File: src/rtl/snake_pkg.sv
// Shared encodings and default constants for the snake head controller.
package snake_pkg;

   typedef enum logic [1:0] {
      DIR_UP    = 2'd0,
      DIR_RIGHT = 2'd1,
      DIR_DOWN  = 2'd2,
      DIR_LEFT  = 2'd3
   } dir_t;

   typedef enum logic [1:0] {
      ST_IDLE = 2'd0,
      ST_RUN  = 2'd1,
      ST_DEAD = 2'd2
   } state_t;

   localparam int GRID_W_DEF   = 16;
   localparam int GRID_H_DEF   = 12;
   localparam int TICK_DIV_DEF = 5_000_000;
   localparam int LEN_INIT_DEF = 3;
   localparam int LEN_MAX      = 226;
   localparam int X0_DEF       = 8;
   localparam int Y0_DEF       = 6;

   // Opposite headings differ only in bit 1 of the encoding.
   function automatic dir_t rev_dir(input dir_t d);
      return dir_t'(d ^ 2'd2);
   endfunction

endpackage

File: src/rtl/game_tick_div.sv
// Game tick divider: counts 0..TICK_DIV-1 while enabled, flags the last two counts.
module game_tick_div #(
   parameter int TICK_DIV = 4
) (
   input  logic clk,
   input  logic reset,
   input  logic clr,
   input  logic en,
   output logic pre_tick,
   output logic tick
);

   localparam int CW = $clog2(TICK_DIV);
   localparam logic [CW-1:0] LAST = CW'(TICK_DIV - 1);
   localparam logic [CW-1:0] PRE  = CW'(TICK_DIV - 2);

   logic [CW-1:0] cnt;

   always_ff @(posedge clk) begin
      if (reset || clr)
         cnt <= '0;
      else if (en)
         cnt <= (cnt == LAST) ? '0 : cnt + 1'b1;
   end

   assign pre_tick = en && (cnt == PRE);
   assign tick     = en && (cnt == LAST);

endmodule

File: src/rtl/snake_head_ctrl.sv
// Snake head controller: position, heading, length, game FSM and collisions.
// Define SNAKE_WRAP_EN to wrap at grid edges instead of dying on the wall.
module snake_head_ctrl
   import snake_pkg::*;
#(
   parameter int GRID_W   = GRID_W_DEF,
   parameter int GRID_H   = GRID_H_DEF,
   parameter int TICK_DIV = TICK_DIV_DEF,
   parameter int LEN_INIT = LEN_INIT_DEF,
   parameter int LEN_MAX  = snake_pkg::LEN_MAX,
   parameter int X0       = X0_DEF,
   parameter int Y0       = Y0_DEF
) (
   input  logic                      clk,
   input  logic                      reset,
   input  logic                      start,
   input  logic                      dir_valid,
   input  logic [1:0]                dir,
   input  logic                      body_hit,
   input  logic [$clog2(GRID_W)-1:0] food_x,
   input  logic [$clog2(GRID_H)-1:0] food_y,
   output logic [$clog2(GRID_W)-1:0] probe_x,
   output logic [$clog2(GRID_H)-1:0] probe_y,
   output logic [$clog2(GRID_W)-1:0] head_x,
   output logic [$clog2(GRID_H)-1:0] head_y,
   output logic                      step,
   output logic [7:0]                len,
   output logic                      food_eaten,
   output logic                      game_over,
   output logic                      running
);

   localparam int XW = $clog2(GRID_W);
   localparam int YW = $clog2(GRID_H);
   localparam logic [XW-1:0] X_MAX    = XW'(GRID_W - 1);
   localparam logic [YW-1:0] Y_MAX    = YW'(GRID_H - 1);
   localparam logic [XW-1:0] X_INIT   = XW'(X0);
   localparam logic [XW-1:0] X_PROBE0 = XW'(X0 + 1);
   localparam logic [YW-1:0] Y_INIT   = YW'(Y0);

   state_t          state, state_nxt;
   dir_t            heading, pending, probe_dir, ref_dir;
   logic [XW-1:0]   nxt_x;
   logic [YW-1:0]   nxt_y;
   logic            nxt_wall, probe_wall;
   logic            load, move, pre_tick, tick, dir_ok, food_hit;

   assign running   = (state == ST_RUN);
   assign game_over = (state == ST_DEAD);

   game_tick_div #(.TICK_DIV(TICK_DIV)) u_tick (
      .clk      (clk),
      .reset    (reset),
      .clr      (load),
      .en       (running),
      .pre_tick (pre_tick),
      .tick     (tick)
   );

   always_ff @(posedge clk) begin
      if (reset) state <= ST_IDLE;
      else       state <= state_nxt;
   end

   always_comb begin
      state_nxt = state;
      load      = 1'b0;
      move      = 1'b0;
      case (state)
         ST_RUN: begin
            if (tick) begin
               if (probe_wall || body_hit) state_nxt = ST_DEAD;
               else                        move      = 1'b1;
            end
         end
         default: begin
            if (start) begin
               state_nxt = ST_RUN;
               load      = 1'b1;
            end
         end
      endcase
   end

   // Candidate next head from head + pending; edge handling is the build option.
   always_comb begin
      nxt_x    = head_x;
      nxt_y    = head_y;
      nxt_wall = 1'b0;
      case (pending)
         DIR_UP: begin
            if (head_y == '0) begin
`ifdef SNAKE_WRAP_EN
               nxt_y = Y_MAX;
`else
               nxt_wall = 1'b1;
`endif
            end else nxt_y = head_y - 1'b1;
         end
         DIR_RIGHT: begin
            if (head_x == X_MAX) begin
`ifdef SNAKE_WRAP_EN
               nxt_x = '0;
`else
               nxt_wall = 1'b1;
`endif
            end else nxt_x = head_x + 1'b1;
         end
         DIR_DOWN: begin
            if (head_y == Y_MAX) begin
`ifdef SNAKE_WRAP_EN
               nxt_y = '0;
`else
               nxt_wall = 1'b1;
`endif
            end else nxt_y = head_y + 1'b1;
         end
         default: begin
            if (head_x == '0) begin
`ifdef SNAKE_WRAP_EN
               nxt_x = X_MAX;
`else
               nxt_wall = 1'b1;
`endif
            end else nxt_x = head_x - 1'b1;
         end
      endcase
   end

   // Requests arriving after the probe has frozen apply to the following move,
   // so they are checked against the direction that move will be made from.
   assign ref_dir  = tick ? probe_dir : (pre_tick ? pending : heading);
   assign dir_ok   = running && dir_valid && (dir_t'(dir) != rev_dir(ref_dir));
   assign food_hit = (probe_x == food_x) && (probe_y == food_y);

   always_ff @(posedge clk) begin
      if (reset) begin
         head_x     <= X_INIT;
         head_y     <= Y_INIT;
         heading    <= DIR_RIGHT;
         pending    <= DIR_RIGHT;
         len        <= 8'(LEN_INIT);
         step       <= 1'b0;
         food_eaten <= 1'b0;
         probe_x    <= X_PROBE0;
         probe_y    <= Y_INIT;
         probe_dir  <= DIR_RIGHT;
         probe_wall <= 1'b0;
      end else begin
         step       <= move;
         food_eaten <= move && food_hit;
         if (load) begin
            head_x     <= X_INIT;
            head_y     <= Y_INIT;
            heading    <= DIR_RIGHT;
            pending    <= DIR_RIGHT;
            len        <= 8'(LEN_INIT);
            probe_x    <= X_PROBE0;
            probe_y    <= Y_INIT;
            probe_dir  <= DIR_RIGHT;
            probe_wall <= 1'b0;
         end else begin
            probe_x    <= nxt_x;
            probe_y    <= nxt_y;
            probe_dir  <= pending;
            probe_wall <= nxt_wall;
            if (move) begin
               head_x  <= probe_x;
               head_y  <= probe_y;
               heading <= probe_dir;
               if (food_hit && (len < 8'(LEN_MAX))) len <= len + 8'd1;
            end
            if (dir_ok) pending <= dir_t'(dir);
         end
      end
   end

endmodule

File: config.mk
export PLATFORM = asap7
export DESIGN_NAME = snake_head_ctrl
export DESIGN_NICKNAME = d
export VERILOG_FILES = /design/src/rtl/snake_pkg.sv /design/src/rtl/game_tick_div.sv /design/src/rtl/snake_head_ctrl.sv
export SDC_FILE = /design/constraint.sdc
export NUM_CORES = 1
export LEC_CHECK = 0
export ABC_AREA = 1
export BUFFER_PORTS_ARGS = -buffer_cell BUFx2_ASAP7_75t_R
export CAP_MARGIN = 25
export CORE_MARGIN = 2.5
export CORE_UTILIZATION = 40
export CORNER = TC
export DETAILED_ROUTE_END_ITERATION = 16
export GPL_TIMING_DRIVEN = 0
export SYNTH_ARGS = -nofsm -noshare
export SYNTH_HDL_FRONTEND = slang
export SYNTH_HIERARCHICAL = 1
export SYNTH_MINIMUM_KEEP_SIZE = 0
export SYNTH_SLANG_ARGS = --single-unit
File: constraint.sdc
# times in ps, capacitances in fF
create_clock -name clk -period 660 [get_ports clk]
set_input_delay 132 -clock clk [delete_from_list [all_inputs] [get_ports clk]]
set_output_delay 132 -clock clk [all_outputs]
set_load 0.5 [all_outputs]
File: asap7_excerpts/config.mk
# Some lines of asap7/config.mk
# The design's config.mk overrides what is set with ?=.
export DONT_USE_CELLS          = *x1p*_ASAP7* *xp*_ASAP7*
export DONT_USE_CELLS          += SDF* ICG*
export PLACE_DENSITY ?= 0.60
export MIN_ROUTING_LAYER       ?= M2
export MIN_CLK_ROUTING_LAYER   ?= M4
export MAX_ROUTING_LAYER       ?= M7
File: asap7_excerpts/tech.lef
# Some lines of asap7/lef/asap7_tech_1x_201209.lef
LAYER M2
  TYPE ROUTING ;
  DIRECTION HORIZONTAL ;
  WIDTH 0.018 ;
  PITCH 0.045 0.036 ;
END M2
LAYER M3
  TYPE ROUTING ;
  DIRECTION VERTICAL ;
  PITCH 0.036 ;
  WIDTH 0.018 ;
END M3
LAYER M4
  TYPE ROUTING ;
  DIRECTION HORIZONTAL ;
  PITCH 0.048 ;
  WIDTH 0.024 ;
END M4
LAYER M5
  TYPE ROUTING ;
  DIRECTION VERTICAL ;
  PITCH 0.048 ;
  WIDTH 0.024 ;
END M5
LAYER M6
  TYPE ROUTING ;
  DIRECTION HORIZONTAL ;
  PITCH 0.064 ;
  WIDTH 0.032 ;
END M6
LAYER M7
  TYPE ROUTING ;
  DIRECTION VERTICAL ;
  PITCH 0.064 ;
  WIDTH 0.032 ;
  TYPE ROUTING ;
  DIRECTION VERTICAL ;
END M7
# Some lines of asap7/lef/asap7sc7p5t_28_R_1x_220121a.lef
SITE asap7sc7p5t
  CLASS CORE ;
  SIZE 0.054 BY 0.270 ;
END asap7sc7p5t
File: asap7_excerpts/setRC.tcl
# Some lines of asap7/setRC.tcl
# kohm/um and fF/um, for estimates until the routed wires are extracted.
set_layer_rc -layer M2 -resistance 4.62311E-02 -capacitance 1.84542E-01
set_layer_rc -layer M3 -resistance 3.63251E-02 -capacitance 1.53955E-01
set_layer_rc -layer M4 -resistance 2.03083E-02 -capacitance 1.89434E-01
set_layer_rc -layer M5 -resistance 1.93005E-02 -capacitance 1.71593E-01
set_layer_rc -layer M6 -resistance 1.18619E-02 -capacitance 1.76146E-01
set_layer_rc -layer M7 -resistance 1.25311E-02 -capacitance 1.47030E-01
set_wire_rc -signal -resistance 3.23151E-02 -capacitance 1.73323E-01
set_wire_rc -clock -resistance 5.13971E-02 -capacitance 1.44549E-01
File: asap7_excerpts/cells.lib
/* Excerpt of the cell library that the flow read, with its values unchanged. It holds, for a
   selection of cell families, the type with the most total area after synthesis (run 1). It also
   covers part of the worst setup path after synthesis (run 1). Some of that path's arcs have their
   delay table, with only the index points near the path's slews and loads. The other tables are
   samples, cut to their first index points. Units and nominal conditions, the same in each file,
   are given once. Everything else is left out. */
/* asap7/lib/NLDM/asap7sc7p5t_INVBUF_RVT_TT_nldm_220122.lib.gz */
library (asap7sc7p5t_INVBUF_RVT_TT_nldm_211120) {
  delay_model : table_lookup;
  capacitive_load_unit (1,ff);
  leakage_power_unit : "1pW";
  time_unit : "1ps";
  voltage_unit : "1V";
  input_threshold_pct_fall : 50;
  input_threshold_pct_rise : 50;
  nom_temperature : 25;
  nom_voltage : 0.7;
  output_threshold_pct_fall : 50;
  output_threshold_pct_rise : 50;
  slew_lower_threshold_pct_fall : 10;
  slew_lower_threshold_pct_rise : 10;
  slew_upper_threshold_pct_fall : 90;
  slew_upper_threshold_pct_rise : 90;
  operating_conditions (PVT_0P7V_25C) {
    process : 1;
    temperature : 25;
    voltage : 0.7;
  }
  lu_table_template (delay_template_7x7_x1) {
    variable_1 : input_net_transition;
    variable_2 : total_output_net_capacitance;
  }
  cell (BUFx4f_ASAP7_75t_R) {
    area : 0.11664;
    pin (Y) {
      direction : output;
      function : "A";
      max_capacitance : 184.32;
      timing () {
        related_pin : "A";
        timing_sense : positive_unate;
        timing_type : combinational;
        cell_fall (delay_template_7x7_x1) {
          index_1 ("20, 40");
          index_2 ("5.76, 11.52");
          values ( \
            "25.9408, 31.1485", \
            "32.2832, 37.5894" \
          );
        }
      }
    }
    pin (A) {
      direction : input;
      capacitance : 1.00419;
    }
  }
  cell (INVx1_ASAP7_75t_R) {
    area : 0.04374;
    leakage_power () {
      value : 51.1588;
    }
    pin (Y) {
      direction : output;
      function : "!A";
      max_capacitance : 46.08;
    }
    pin (A) {
      direction : input;
      capacitance : 0.619928;
    }
  }
}
/* asap7/lib/NLDM/asap7sc7p5t_SEQ_RVT_TT_nldm_220123.lib */
library (asap7sc7p5t_SEQ_RVT_TT_nldm_220123) {
  lu_table_template (delay_template_7x7) {
    variable_1 : input_net_transition;
    variable_2 : total_output_net_capacitance;
  }
  power_lut_template (passive_power_template_7x1) {
    variable_1 : input_transition_time;
  }
  cell (DFFHQNx1_ASAP7_75t_R) {
    area : 0.2916;
    leakage_power () {
      value : 229.737;
    }
    pin (QN) {
      direction : output;
      function : "IQN";
      max_capacitance : 46.08;
      timing () {
        related_pin : "CLK";
        timing_sense : non_unate;
        timing_type : rising_edge;
        cell_fall (delay_template_7x7) {
          index_1 ("5, 10");
          index_2 ("1.44, 2.88, 5.76");
          values ( \
            "50.6291, 58.9449, 71.3712", \
            "52.3665, 60.6831, 73.1098" \
          );
        }
      }
    }
    pin (CLK) {
      direction : input;
      capacitance : 0.474736;
      internal_power () {
        when : "(!D * !QN)";
        fall_power (passive_power_template_7x1) {
          index_1 ("5, 10, 20");
          values ( \
            "0.573837, 0.570405, 0.564506" \
          );
        }
      }
    }
    pin (D) {
      direction : input;
      capacitance : 0.558822;
    }
    ff (IQN,IQNN) {
      clocked_on : "CLK";
      next_state : "!D";
    }
  }
}
/* asap7/lib/NLDM/asap7sc7p5t_SIMPLE_RVT_TT_nldm_211120.lib.gz */
library (asap7sc7p5t_SIMPLE_RVT_TT_nldm_211120) {
  lu_table_template (delay_template_7x7_x1) {
    variable_1 : input_net_transition;
    variable_2 : total_output_net_capacitance;
  }
  cell (AND3x1_ASAP7_75t_R) {
    area : 0.08748;
    pin (Y) {
      direction : output;
      function : "(A * B * C)";
      max_capacitance : 46.08;
      timing () {
        related_pin : "A";
        timing_sense : positive_unate;
        timing_type : combinational;
        cell_fall (delay_template_7x7_x1) {
          index_1 ("10, 20, 40");
          index_2 ("0.72, 1.44, 2.88");
          values ( \
            "15.6351, 18.288, 23.1611", \
            "18.9512, 21.6271, 26.5199", \
            "23.537, 26.3348, 31.3535" \
          );
        }
      }
    }
    pin (A) {
      direction : input;
      capacitance : 0.589755;
    }
    pin (B) {
      direction : input;
      capacitance : 0.553015;
    }
    pin (C) {
      direction : input;
      capacitance : 0.55229;
    }
  }
  cell (NAND2x1_ASAP7_75t_R) {
    area : 0.08748;
    leakage_power () {
      value : 91.2355;
    }
    pin (Y) {
      direction : output;
      function : "(!A) + (!B)";
      max_capacitance : 46.08;
    }
    pin (A) {
      direction : input;
      capacitance : 0.990183;
    }
    pin (B) {
      direction : input;
      capacitance : 0.990331;
    }
  }
  cell (NOR2x1_ASAP7_75t_R) {
    area : 0.08748;
    leakage_power () {
      value : 82.0628;
    }
    pin (Y) {
      direction : output;
      function : "(!A * !B)";
      max_capacitance : 46.08;
    }
    pin (A) {
      direction : input;
      capacitance : 1.00136;
    }
    pin (B) {
      direction : input;
      capacitance : 1.01718;
    }
  }
  cell (NOR2x2_ASAP7_75t_R) {
    area : 0.1458;
    pin (Y) {
      direction : output;
      function : "(!A * !B)";
      max_capacitance : 92.16;
      timing () {
        related_pin : "B";
        timing_sense : negative_unate;
        timing_type : combinational;
        cell_fall (delay_template_7x7_x1) {
          index_1 ("10, 20, 40, 80");
          index_2 ("2.88, 5.76, 11.52, 23.04");
          values ( \
            "11.6296, 16.5004, 25.9813, 44.7766", \
            "14.945, 20.0166, 29.4381, 48.2054", \
            "19.7415, 26.3428, 36.6075, 55.2911", \
            "26.1443, 35.2838, 48.8873, 69.9344" \
          );
        }
      }
    }
    pin (A) {
      direction : input;
      capacitance : 1.93079;
    }
    pin (B) {
      direction : input;
      capacitance : 2.05083;
    }
  }
}
* Word level (Yosys, flattened, before mapping) *
Index checks and enable logic that the tools add are counted.

cells by class
  shift operators = 0
  $mul = 0
  mux-type cells = 23
  div/mod/pow operators = 0
  order comparisons = 1
  equality and inequality tests = 13
  add/subtract/negate cells = 6
  bitwise gates (word level) = 1
  reduce and logical (&&, ||, !) cells = 17

operators with widths
  cell                                                                 number
  23-bit == test (second input constant)                               2
  23-bit by 1-bit adder with 23-bit output (second input constant)     1
  23-bit two-way mux                                                   1
  4-bit two-way mux                                                    4
  4-bit one-hot mux with 2 select lines                                2
  2-bit two-way mux                                                    6
  1-bit two-way mux                                                    9
  4-bit by 1-bit adder with 4-bit output (second input constant)       2
  8-bit by 1-bit adder with 8-bit output (second input constant)       1
  4-bit == test                                                        2
  4-bit == test (second input constant)                                2
  4-bit zero test                                                      2
  8-bit less-than comparator (second input constant)                   1
  4-bit by 1-bit subtractor with 4-bit output (second input constant)  2
  1-bit logical AND                                                    7
  2-bit by 1-bit == test with 1-bit output (second input constant)     2
  2-bit == test (second input constant)                                2
  2-bit by 1-bit != test with 1-bit output (second input constant)     2
  2-bit OR reduction                                                   2
  1-bit one-hot mux with 3 select lines                                1
  3-bit AND reduction                                                  1
  2-bit zero test                                                      1
  1-bit logical OR                                                     2
  2-bit != test                                                        1
  other kinds (3)                                                      3

storage, ports and cells
  output and inout port bits = 28
  memories = 0
  bits in registers = 58
  logic and storage cells = 74
  bits in latches = 0
  memory bits (writable) = 0
  bits in read-only memories = 0
  bits of input ports = 15

* Depth between registers and ports, before layout *
Gate-level depths: netlist (run 1).

  depth in word-level cells = 7
  gate-level depth with buffers = 13
  depth with buffers taken out = 12

* Hierarchy *
The synthesis (run 1) kept the hierarchy.

modules (own cells, without submodules)
  module           seq. area each (um^2)  area an instance (um^2)  cells each  instances
  snake_head_ctrl  10.206                 35.152                   293         1
  game_tick_div    6.707                  22.701                   189         1

* Worst setup path before layout (run 1) *
Ideal clock, no wire load.

  path kind = register to register
  start = register state[1]
  end = register len[1]
  data required time = 638.4 ps
  arrival time = 342.5 ps
  stages on the path, launching flop included = 12
  path slack = 295.8 ps
  path buffers = 1
  cells stage by stage = DFFHQNx1 INVx4 NOR2x2 BUFx4f AND3x1 NAND2x1 NOR2x1 NAND3x1 NOR2x2 NAND3x1 OAI21x1 NAND3x1

between the ends
  longest elaborated chain between the ends = 5

ends and longest elaborated chain
  element                                   line                    source
  start, declared                           snake_head_ctrl.sv:41   state_t state, state_nxt;
  start signal, assigned                    snake_head_ctrl.sv:62   else state <= state_nxt;
  2-bit by 1-bit == test with 1-bit output  snake_head_ctrl.sv:48   assign running = (state == ST_RUN);
  named net running                         snake_head_ctrl.sv:30   output logic running
  1-bit logical AND                         game_tick_div.sv:27     assign tick = en && (cnt == LAST);
  named net tick                            snake_head_ctrl.sv:46   logic load, move, pre_tick, tick, dir_ok, food_hit;
  1-bit two-way mux                         snake_head_ctrl.sv:71   if (tick) begin
  1-bit two-way mux                         snake_head_ctrl.sv:69   case (state)
  2-bit AND reduction (no source line)      --
  end signal, assigned                      snake_head_ctrl.sv:142  len <= 8'(LEN_INIT);
  end signal, assigned                      snake_head_ctrl.sv:157  len <= 8'(LEN_INIT);
  end signal, assigned                      snake_head_ctrl.sv:171  if (food_hit && (len < 8'(LEN_MAX))) len <= len + 8'd1;
  end, declared                             snake_head_ctrl.sv:27   output logic [7:0] len,

The timed path passes the listed nets, and every way through them passes these cells.
A chain may end at the register's enable or synchronous reset.

* Worst setup path in the final report (run 1) *
  start = register state[1]
  end = register len[1]

between the ends
  longest elaborated chain between the ends = 5

ends and longest elaborated chain
  element                                   line
  2-bit by 1-bit == test with 1-bit output  snake_head_ctrl.sv:48
  1-bit logical AND                         game_tick_div.sv:27
  named net tick                            snake_head_ctrl.sv:46
  1-bit two-way mux                         snake_head_ctrl.sv:71
  1-bit two-way mux                         snake_head_ctrl.sv:69
  2-bit AND reduction (no source line)      --

The timed path passes the listed nets, and every way through them passes these cells.

* Cells and area after synthesis (run 1), for the excerpt's cell types *
cells by type
  library cell                   number  area of all instances (um^2)
  DFFHQNx1                       58      16.913
  NAND2x1                        76      6.648
  NOR2x1                         75      6.561
  INVx1                          68      2.974
  AND3x1                         19      1.662
  NOR2x2                         8       1.166
  BUFx4f                         2       0.233
  types not in the excerpt (30)  176     21.695
  all cells                      482     57.853

* Worst setup path after synthesis (run 1), arc by arc *
Ideal clock, no wire load.

start of the path
  path kind = register to register
  clock arrival at the launching flip-flop = 0.0 ps

arc by arc
  library cell  pins       edges         slew at the input (ps)  output load (fF)  cell delay (ps)
  DFFHQNx1      CLK to QN  rise to fall  0.0                     5.09              66.7
  INVx4         A to Y     fall to rise  48.9                    3.04              16.4
  NOR2x2        B to Y     rise to fall  18.6                    4.75              17.8
  BUFx4f        A to Y     fall to fall  27.4                    7.36              29.7
  AND3x1        A to Y     fall to fall  17.3                    1.41              20.6
  NAND2x1       A to Y     fall to rise  13.8                    2.08              19.1
  NOR2x1        A to Y     rise to fall  25.6                    3.75              26.1
  NAND3x1       C to Y     fall to rise  32.8                    2.62              32.3
  NOR2x2        B to Y     rise to fall  39.4                    6.26              27.0
  NAND3x1       C to Y     fall to rise  30.1                    6.67              47.7
  OAI21x1       A2 to Y    rise to fall  72.5                    1.15              19.4
  NAND3x1       C to Y     fall to rise  21.8                    0.56              19.6

at the end point
  arrival time = 342.5 ps
  data required time = 638.4 ps
  path slack = 295.8 ps

==> flow_metrics.env, run 1 <==
export IMPL_crit_fanout=10
export IMPL_finalNetCount=550
export IMPL_grt_ovfl_total=0
export IMPL_drt_iter0_drc=32
export IMPL_worstHoldPathCells=2
export IMPL_r2r_end="len[1]$_SDFFE_PP1P_"
export IMPL_cts_resized=0
export IMPL_syn_area_um2=57.9
export IMPL_synth_warnings=33
export IMPL_grt_max_degree=11
export IMPL_ir_drop_mv=0.982
export IMPL_cts_sinks=58
export IMPL_cts_tree="done"
export IMPL_design_area_um2=65.5
export IMPL_end_kind="flop"
export IMPL_p_leak_nw=57.4
export IMPL_grtUsageTotal_pct=4.77
export IMPL_die_w_um=17.0
export IMPL_clock_path_buffers=2
export IMPL_dieArea_um2=290
export IMPL_fin_util_pct=47.0
export IMPL_setup_viol=0
export IMPL_hold_violations=0
export IMPL_fmax_mhz=2490
export IMPL_place_hpwl_um=881
export IMPL_rows=43
export IMPL_syn_instance_count=482
export IMPL_reg2reg_from="state[1]$_SDFFE_PP0P_"
export IMPL_numCtsBuffers=9
export IMPL_mappedNetlistNets=497
export IMPL_finClkSkew_ps=3.68
export IMPL_async_reset_ff_share_pct=0
export IMPL_slew_viol_final=0
export IMPL_drt_first_pass_iters=4
export IMPL_rsz0062_at_grt="false"
export IMPL_critPathRequiredTime_ps=709
export IMPL_cts_setup_buffers=0
export IMPL_worstSetupStartpointType="flop"
export IMPL_slew_headroom_pct=67.5
export IMPL_die_height_um=17.0
export IMPL_totalWireLength_um=1100
export IMPL_num_io_pins=43
export IMPL_fin_crit_sh_pct=60.7
export IMPL_htree_levels=3
export IMPL_vias_per_cell=6.13
export IMPL_yosysUniqueCellTypes=37
export IMPL_tightest_slew_ps=104
export IMPL_synthToLayoutAreaGrowth_pct=13.2
export IMPL_whs_endpoint="u_tick/cnt[22]$_SDFFE_PP0P_"
export IMPL_hold_ws_ps=68.1
export IMPL_clk_pin_slew_worst_paths_ps=20
export IMPL_avgSynthCellArea_um2=0.120
export IMPL_reg2reg_slack_ps=259
export IMPL_drv_cap=0
export IMPL_dpl_worst_slack_ps=258
export IMPL_final_layout_size_suffix_gt1_share_pct=27.6
export IMPL_final_antenna_net_count=0
export IMPL_cp_arrival_ps=450
export IMPL_stdcell_count=626
export IMPL_num_vias=3839
export IMPL_status="finished clean"
export IMPL_power_density_nw_per_um2=3380
export IMPL_ys_seq_area_share_pct=29.2
export IMPL_ff2ff_path_depth=11
export IMPL_io_buffers=42
export IMPL_total_power_uw=221
export IMPL_post_drt_wl_per_cell_um=1.75
export IMPL_clock_latency_ps=62
export IMPL_worst_hold_path_type="flop to flop"
export IMPL_finalSetupTns_ps=0
export IMPL_initial_core_util_pct=41.6
export IMPL_grt_pass1_vias=3776
export IMPL_route_detailed_drc=0
export IMPL_clockRootBuffer="BUFx4"
export IMPL_min_from="u_tick/cnt[22]$_SDFFE_PP0P_"
export IMPL_synth_seq_cells=58
export IMPL_fin_crit_ps=401
export IMPL_ys_flop_type="DFFHQNx1"
export IMPL_fin_ws_ps=259
export IMPL_n_antenna_cell=0
export IMPL_coreArea_um2=139
export IMPL_numPlacedInstances=610
export IMPL_critPathKind="flop to flop"
export IMPL_globalplace_congestion=0.523
export IMPL_grt_first_pass_wirelength_um=1770
export IMPL_placed_area_um2=63.4
export IMPL_cts_hold_buffers=0
==> sequential cells by signal, indices dropped and copies added (netlist names) <==
name / count
probe_x: 4
step: 1
len: 8
u_tick/cnt: 23
state: 2
pending: 2
probe_y: 4
head_y: 4
food_eaten: 1
probe_dir: 2
head_x: 4
heading: 2
probe_wall: 1
==> placed cells by master, fill, tap and decap left out, types with 3 or more instances in the layout <==
cell / n
OA21x2: 5
NOR2x2: 8
NOR2x1: 75
INVx1: 68
BUFx4: 9
OAI21x1: 23
NOR3x2: 3
AND3x1: 19
OA211x2: 10
NAND2x1: 76
INVx2: 6
DFFHQNx1: 58
NAND3x1: 14
BUFx4f: 5
AO21x1: 15
OR3x1: 11
BUFx2: 45
AND2x2: 19
XNOR2x2: 5
AOI21x1: 14
NOR3x1: 10
XOR2x2: 18
==> routing by layer <==
layer,wire [um],global-route usage [%]
M5,51,2.06
M6,0,0
M4,84,1.92
M7,0,0
M3,479,8.69
M2,479,10.7
==> synth_stat cells, types with 2 or more instances <==
cell type / n / share of area [%]
BUFx2: 3 / 0.38
NOR2x1: 75 / 11
AOI21x1: 14 / 2.8
INVx1: 68 / 5.1
OAI21x1: 23 / 4.6
OA211x2: 10 / 2.0
BUFx4f: 2 / 0.40
INVx4: 2 / 0.30
NAND2x2: 2 / 0.50
NAND2x1: 76 / 11
NOR2x2: 8 / 2.0
INVx2: 6 / 0.60
NAND3x1: 14 / 3.9
DFFHQNx1: 58 / 29
OA21x2: 5 / 0.88
AO21x1: 15 / 2.3
NOR3x1: 10 / 2.8
NOR3x2: 3 / 1.5
AND2x2: 19 / 2.9
XNOR2x2: 5 / 1.4
AND4x1: 2 / 0.35
XOR2x2: 18 / 5.0
BUFx6f: 2 / 0.50
OR3x1: 11 / 1.7
AND3x1: 19 / 2.9
==> cell families after synthesis <==
kind of cell | share of synthesized area, %
simple gates | 42.6
buf+inv | 7.94
xor+xnor | 6.38
flops | 29.2
compound gates | 13.9
==> worst max path at each step <==
| stage | startpoint | endpoint | slack (ps) |
|---|---|---|---|
| 6_report | state[1]$_SDFFE_PP0P_ | len[1]$_SDFFE_PP1P_ | 259 |
| 5_1_grt | state[1]$_SDFFE_PP0P_ | len[1]$_SDFFE_PP1P_ | 243 |
| 4_1_cts | state[1]$_SDFFE_PP0P_ | len[1]$_SDFFE_PP1P_ | 257 |
| 3_5_place_dp | state[1]$_SDFFE_PP0P_ | len[1]$_SDFFE_PP1P_ | 258 |
| 3_3_place_gp | state[1]$_SDFFE_PP0P_ | len[1]$_SDFFE_PP1P_ | 258 |
| 2_1_floorplan | state[1]$_SDFFE_PP0P_ | len[1]$_SDFFE_PP1P_ | 296 |
==> cell type report <==
class	count	area, um2
Fill cell	722	73.7
Multi-Input combinational cell	339	36.3
Sequential cell	58	16.9
Inverter	76	3.50
Timing Repair Buffer	42	3.06
Tap cell	86	2.51
Clock buffer	14	1.91
Buffer	9	1.09
Clock inverter	2	0.146
==> critical path: stages (launching register included) <==
cell and delay (ps):
DFFHQNx1 75, INVx4 17, NOR2x2 20, BUFx4f 32
AND3x1 24, NAND2x1 21, NOR2x1 28, NAND3x1 35
NOR2x2 30, NAND3x1 57, OAI21x1 21, NAND3x1 21
==> report_power, final <==
| part | leakage [nW] | switching, mW | internal [mW] |
|---|---|---|---|
| combinational | 42.1 | 0.0119 | 0.00791 |
| clock | 2.66 | 0.0406 | 0.0552 |
| sequential | 12.6 | 0.000906 | 0.104 |
| total | 57.4 | 0.0534 | 0.168 |
Power figures use the tool's default switching activity.
==> run 2: changes to the inputs <==
==> constraint.sdc (replaced) <==
# times in ps, capacitances in fF
create_clock -name clk -period 345 [get_ports clk]
set_input_delay 69 -clock clk [delete_from_list [all_inputs] [get_ports clk]]
set_output_delay 69 -clock clk [all_outputs]
set_load 0.5 [all_outputs]
==> run 2 against run 1 <==
Net effect:
- count of clock-buffer cells in the layout shrank 1
- largest cell class unchanged
- sequential cell count unchanged
- largest power group unchanged
- fmax increased by 22%
- setup slack got worse by 240 ps
- final cell count is 3.5% higher
- cell area grew 4.2%
- critical path depth is 1 higher
- global-route usage grew 0.059 points
- clock skew grew 0.68 ps
- die area did not move
==> flow_metrics.env, run 2 (synthesis gave the netlist of run 1 again) <==
export IMPL_dpl_worst_slack_ps=-32.5
export IMPL_worstSetupStartpointType="flop"
export IMPL_grt_first_pass_wirelength_um=1800
export IMPL_slowest_delay_ps=69
export IMPL_hold_violations=0
export IMPL_slew_viol_final=0
export IMPL_clock_path_buffers=2
export IMPL_fmax_mhz=3040
export IMPL_final_layout_size_suffix_gt1_share_pct=31.7
export IMPL_slowest_stage="DFFHQNx2"
export IMPL_wl_m3_um=501
export IMPL_ir_drop_mv=2.29
export IMPL_grt_max_degree=12
export IMPL_drt_first_pass_iters=3
export IMPL_fin_crit_ps=329
export IMPL_cp_arrival_ps=378
export IMPL_route_detailed_drc=0
export IMPL_io_buffers=42
export IMPL_clockRootBuffer="BUFx4"
export IMPL_setup_viol=0
export IMPL_grt_ovfl_total=0
export IMPL_coreArea_um2=139
export IMPL_cts_sinks=58
export IMPL_critPathBufInv=3
export IMPL_cts_tree="done"
export IMPL_final_antenna_net_count=0
export IMPL_critPathKind="flop to flop"
export IMPL_grt_pass1_vias=3786
export IMPL_cp_cell_sequence="INVx4, NOR2x2, BUFx6f, AND3x4, AND5x1, INVx1, NOR2x1, OAI21x1, XNOR2x2, OAI21x1, NAND2x1, NAND3x1"
export IMPL_globalplace_congestion=0.533
export IMPL_largest_reg_flops=23
export IMPL_reg_top3="u_tick/cnt: 23 flops, len: 8 flops"
export IMPL_worst_hold_path_type="primary input to flop"
export IMPL_stdcell_count=648
export IMPL_vias_per_cell=6.07
export IMPL_post_drt_wl_per_cell_um=1.72
export IMPL_tightest_slew_ps=104
export IMPL_status="finished clean"
export IMPL_num_io_pins=43
export IMPL_fin_ws_ps=15.7
export IMPL_end_kind="flop"
export IMPL_path_common_cell="OAI21x1"
export IMPL_dieArea_um2=290
export IMPL_finClkSkew_ps=4.36
export IMPL_clock_latency_ps=63
export IMPL_n_antenna_cell=0
export IMPL_totalWireLength_um=1120
export IMPL_drv_cap=0
export IMPL_die_height_um=17.0
export IMPL_crit_fanout=3
export IMPL_finalNetCount=572
export IMPL_top_register="u_tick/cnt"
export IMPL_numCtsBuffers=9
export IMPL_wl_m4_um=78
export IMPL_p_leak_nw=62.9
export IMPL_rows=43
export IMPL_place_hpwl_um=891
export IMPL_htree_levels=3
export IMPL_numPlacedInstances=610
export IMPL_power_density_nw_per_um2=6450
export IMPL_grtUsageTotal_pct=4.83
export IMPL_fin_util_pct=49.0
export IMPL_clk_pin_slew_worst_paths_ps=21
export IMPL_initial_core_util_pct=41.6
export IMPL_num_vias=3934
export IMPL_drt_iter0_drc=95
export IMPL_die_w_um=17.0
export IMPL_synthToLayoutAreaGrowth_pct=17.9
export IMPL_fin_crit_sh_pct=95.5
export IMPL_final_common_cell="NAND2x1"
export IMPL_critPathRequiredTime_ps=394
export IMPL_layout_common_cells="NAND2x1 (75), NOR2x1 (74), INVx1 (67), DFFHQNx1 (57), BUFx2 (45)"
export IMPL_crit_family="simple AND/OR/NAND/NOR gates"
export IMPL_wl_m2_um=477
export IMPL_slew_headroom_pct=67.4
[run 2: cell count changes in the layout (fill, tap and decap cells not counted), sizes merged]
cell / change
BUF: +21
INV: +1
[run 2: worst register-to-register path, stage delays in order, from the launching register on]
cell	delay, ps
DFFHQNx2	69
INVx4	14
NOR2x2	12
BUFx6f	21
AND3x4	24
AND5x1	32
INVx1	20
NOR2x1	15
OAI21x1	22
XNOR2x2	40
OAI21x1	18
NAND2x1	14
NAND3x1	14
[run 2: stage by stage]
step	hold WS, ps	power [mW]	instance area [um2]	setup TNS (ps)
2_1_floorplan	63.7	0.239	58.1	-6.97
3_3_place_gp	67.4	0.248	63.7	-482
3_5_place_dp	68.2	0.248	63.7	-505
4_1_cts	23.8	0.443	66.7	0
5_1_grt	23.0	0.453	68.2	-0.344
6_report	25.4	0.440	68.2	0
[run 2: layout make-up]
class	instances	area, um2
Multi-Input combinational cell	339	36.8
Clock buffer	13	1.97
Buffer	9	1.18
Clock inverter	3	0.277
Timing Repair Buffer	64	4.99
Fill cell	765	71.0
Inverter	76	3.51
Tap cell	86	2.51
Sequential cell	58	16.9
[run 2: routing by layer]
| metal | global-route usage [%] | share of wire [%] |
|---|---|---|
| M3 | 8.71 | 45 |
| M5 | 2.22 | 5.2 |
| M2 | 11.0 | 43 |
| M4 | 1.78 | 7.0 |
| M7 | 0 | 0 |
| M6 | 0 | 0 |
[run 2: repair_timing]
action	in CTS	in global routing
setup endpoints to repair	21	10
hold buffers	0	0
pin swaps	8	7
gates resized for setup	2	2
setup buffers	7	15
[run 2: worst paths after layout]
path | start | endpoint | slack, ps | cells past startpoint
worst max-delay path | state[1]$_SDFFE_PP0P_ | pending[0]$_SDFFE_PP1P_ | 16 | 12
worst min-delay path | reset | state[1]$_SDFFE_PP0P_ | 25 | 2
worst max register to register | state[1]$_SDFFE_PP0P_ | pending[0]$_SDFFE_PP1P_ | 16 | 12
worst min register to register | len[6]$_SDFFE_PP0P_ | len[6]$_SDFFE_PP0P_ | 68 | 3
[run 2: where the power goes]
part           total, mW  switching, mW  internal, mW
Clock              0.198         0.0821         0.116
Sequential         0.201        0.00157         0.200
Combinational     0.0404         0.0237        0.0166
Total              0.440          0.107         0.333
==> run 3: changes to the inputs <==
--- a/config.mk
+++ b/config.mk
@@ -15,6 +15,4 @@
 export GPL_TIMING_DRIVEN = 0
 export SYNTH_ARGS = -nofsm -noshare
 export SYNTH_HDL_FRONTEND = slang
-export SYNTH_HIERARCHICAL = 1
-export SYNTH_MINIMUM_KEEP_SIZE = 0
 export SYNTH_SLANG_ARGS = --single-unit
==> run 3 against run 2 <==
Net effect:
- count of clock-buffer cells in the layout rose by 1
- via count fell by 7.1%
- sequential cell count did not move
- sequential power barely moved
- synthesized cell count fell by 7.9%
- first-iteration DRC count fell by 35%
- register-to-register slack got worse by 2 ps
- die area fell by 5.2%
- total power fell by 5.3%
- combinational power fell by 21%
- critical path type unchanged
- largest power group unchanged
==> flow_metrics.env, run 3 <==
export IMPL_yosysUniqueCellTypes=40
export IMPL_post_drt_wl_per_cell_um=1.79
export IMPL_fmax_mhz=3020
export IMPL_die_height_um=16.6
export IMPL_dieArea_um2=275
export IMPL_cp_arrival_ps=381
export IMPL_synth_most_common_cell="INVx1"
export IMPL_worstSetupStartpointType="flop"
export IMPL_fillers=709
export IMPL_grt_ovfl_total=0
export IMPL_clock_path_buffers=2
export IMPL_critPathBufInv=1
export IMPL_reg_top3="u_tick.cnt: 23 flops, len: 8 flops"
export IMPL_cts_sinks=58
export IMPL_clk_pin_slew_worst_paths_ps=21
export IMPL_worstHoldPathCells=2
export IMPL_layout_common_cells="INVx1 (74), DFFHQNx1 (57), BUFx2 (50), NAND2x1 (36), AND3x1 (32)"
export IMPL_crit_fanout=6
export IMPL_globalplace_congestion=0.548
export IMPL_drt_iter0_drc=62
export IMPL_setup_worst_path_start="state[1]$_SDFFE_PP0P_"
export IMPL_grt_first_pass_wirelength_um=1690
export IMPL_slowest_delay_ps=79
export IMPL_rows=42
export IMPL_num_vias=3655
export IMPL_critPathRequiredTime_ps=396
export IMPL_mappedNetlistNets=459
export IMPL_status="finished clean"
export IMPL_multi_input_area_um2=31.4
export IMPL_slew_headroom_pct=78.3
export IMPL_clock_latency_ps=63
export IMPL_hold_violations=0
export IMPL_cts_tree="done"
export IMPL_syn_instance_count=444
export IMPL_final_layout_size_suffix_gt1_share_pct=35.7
export IMPL_ff_latch_area_um2=16.9
export IMPL_synth_commonest_cells="INVx1 (74), DFFHQNx1 (58), NAND2x1 (36), AND3x1 (32), NOR2x1 (29)"
export IMPL_setup_viol=0
export IMPL_vias_per_cell=6.24
export IMPL_cp_depth=11
export IMPL_num_io_pins=43
export IMPL_die_w_um=16.6
export IMPL_syn_area_um2=53.6
export IMPL_route_detailed_drc=0
export IMPL_io_buffers=42
export IMPL_numPlacedInstances=570
export IMPL_final_antenna_net_count=0
export IMPL_path_common_cell="NOR2x2"
export IMPL_ir_drop_mv=2.49
export IMPL_synth_top_area_share_pct=31.6
export IMPL_ff2ff_path_depth=11
export IMPL_fin_util_pct=46.9
export IMPL_grt_pass1_vias=3452
export IMPL_totalWireLength_um=1050
export IMPL_n_antenna_cell=0
export IMPL_drv_cap=0
export IMPL_avgSynthCellArea_um2=0.121
export IMPL_finClkSkew_ps=3.81
export IMPL_p_leak_nw=57.7
export IMPL_grt_max_degree=11
export IMPL_slowest_stage="DFFHQNx2"
export IMPL_finalSetupTns_ps=0
export IMPL_drt_first_pass_iters=4
export IMPL_top_register="u_tick.cnt"
export IMPL_numCtsBuffers=9
export IMPL_fin_crit_sh_pct=95.9
export IMPL_synthToLayoutAreaGrowth_pct=14.1
export IMPL_final_common_cell="INVx1"
export IMPL_finalNetCount=512
export IMPL_reg2reg_from="state[1]$_SDFFE_PP0P_"
export IMPL_worst_hold_path_type="primary input to flop"
export IMPL_power_density_nw_per_um2=6810
export IMPL_initial_core_util_pct=41.1
export IMPL_rsz0062_at_grt="false"
export IMPL_place_hpwl_um=833
export IMPL_coreArea_um2=130
export IMPL_synth_seq_cells=58
export IMPL_synthTopCellsByArea="DFFHQNx1 (32%), INVx1 (6.0%), NAND2x1 (5.9%), OA21x2 (5.3%), AND3x1 (5.2%)"
export IMPL_min_from="reset"
export IMPL_synth_warnings=1
export IMPL_tightest_slew_ps=69.3
export IMPL_largest_reg_flops=23
export IMPL_cp_cell_sequence="INVx4, NOR2x2, NAND3x2, NOR2x2, NAND2x2, NAND2x1, OAI21x1, XNOR2x2, OAI21x1, NOR2x1, NOR2x2"
export IMPL_crit_family="simple AND/OR/NAND/NOR gates"
export IMPL_slew_viol_final=0
export IMPL_end_kind="flop"
export IMPL_post_synth_top_area_cell="DFFHQNx1"
export IMPL_fin_crit_ps=331
export IMPL_stdcell_count=586
export IMPL_async_reset_ff_share_pct=0
export IMPL_ys_flop_type="DFFHQNx1"
export IMPL_grtUsageTotal_pct=4.72
export IMPL_htree_levels=3
export IMPL_cts_hold_buffers=0
export IMPL_clockRootBuffer="BUFx4"
export IMPL_ys_seq_area_share_pct=31.6
export IMPL_critPathKind="flop to flop"
## run 3: report_power, final
part / switching [mW] / total, mW / leakage [nW] / internal (mW)
Sequential: 0.00137 / 0.201 / 12.7 / 0.200
Clock: 0.0782 / 0.184 / 2.66 / 0.106
Combinational: 0.0179 / 0.0319 / 42.4 / 0.0140
## run 3: layout make-up
cell class                 count  area share, %
timing repair buffer          42           5.00
buffer                        13           1.95
multi-input combinational    285           51.3
inverter                      88           6.74
sequential                    58           27.7
clock buffer                  14           3.12
tap                           84           4.00
clock inverter                 2          0.238
## run 3: metal layers
metal  GRT usage, %  routed length, um
M7                0                  0
M6                0                  0
M5             2.16                 45
M4             1.59                 67
M3             8.52                469
M2             10.8                469
## run 3: logic make-up after synthesis
group | after synthesis | synth area share, %
xor+xnor | 18 | 5.50
simple gates | 177 | 34.7
buf+inv | 101 | 9.93
compound gates | 90 | 18.3
flops | 58 | 31.6
## run 3: worst paths after layout
check / slack [ps] / endpoint
setup / recovery: 14 / pending[1]$_SDFFE_PP0P_
hold / removal: 16 / state[0]$_SDFFE_PP0P_
setup reg to reg: 14 / pending[1]$_SDFFE_PP0P_
hold reg to reg: 54 / heading[1]$_SDFFE_PP0P_
## run 3: per-stage QoR
stage / hold WS [ps] / instance area (um2) / setup slack [ps] / total power, mW
finish: 15.9 / 61.2 / 14.1 / 0.417
global route: 12.5 / 61.2 / 2.32 / 0.428
CTS: 13.7 / 61.2 / 13.0 / 0.419
detailed placement: 53.4 / 59.1 / 11.8 / 0.242
global placement: 53.1 / 59.1 / 14.8 / 0.241
floorplan: 51.4 / 53.6 / 31.2 / 0.233
## run 3: timing repair
action                     CTS  global route
resized for setup            0             1
setup endpoints to repair    0             1
setup buffers                0             0
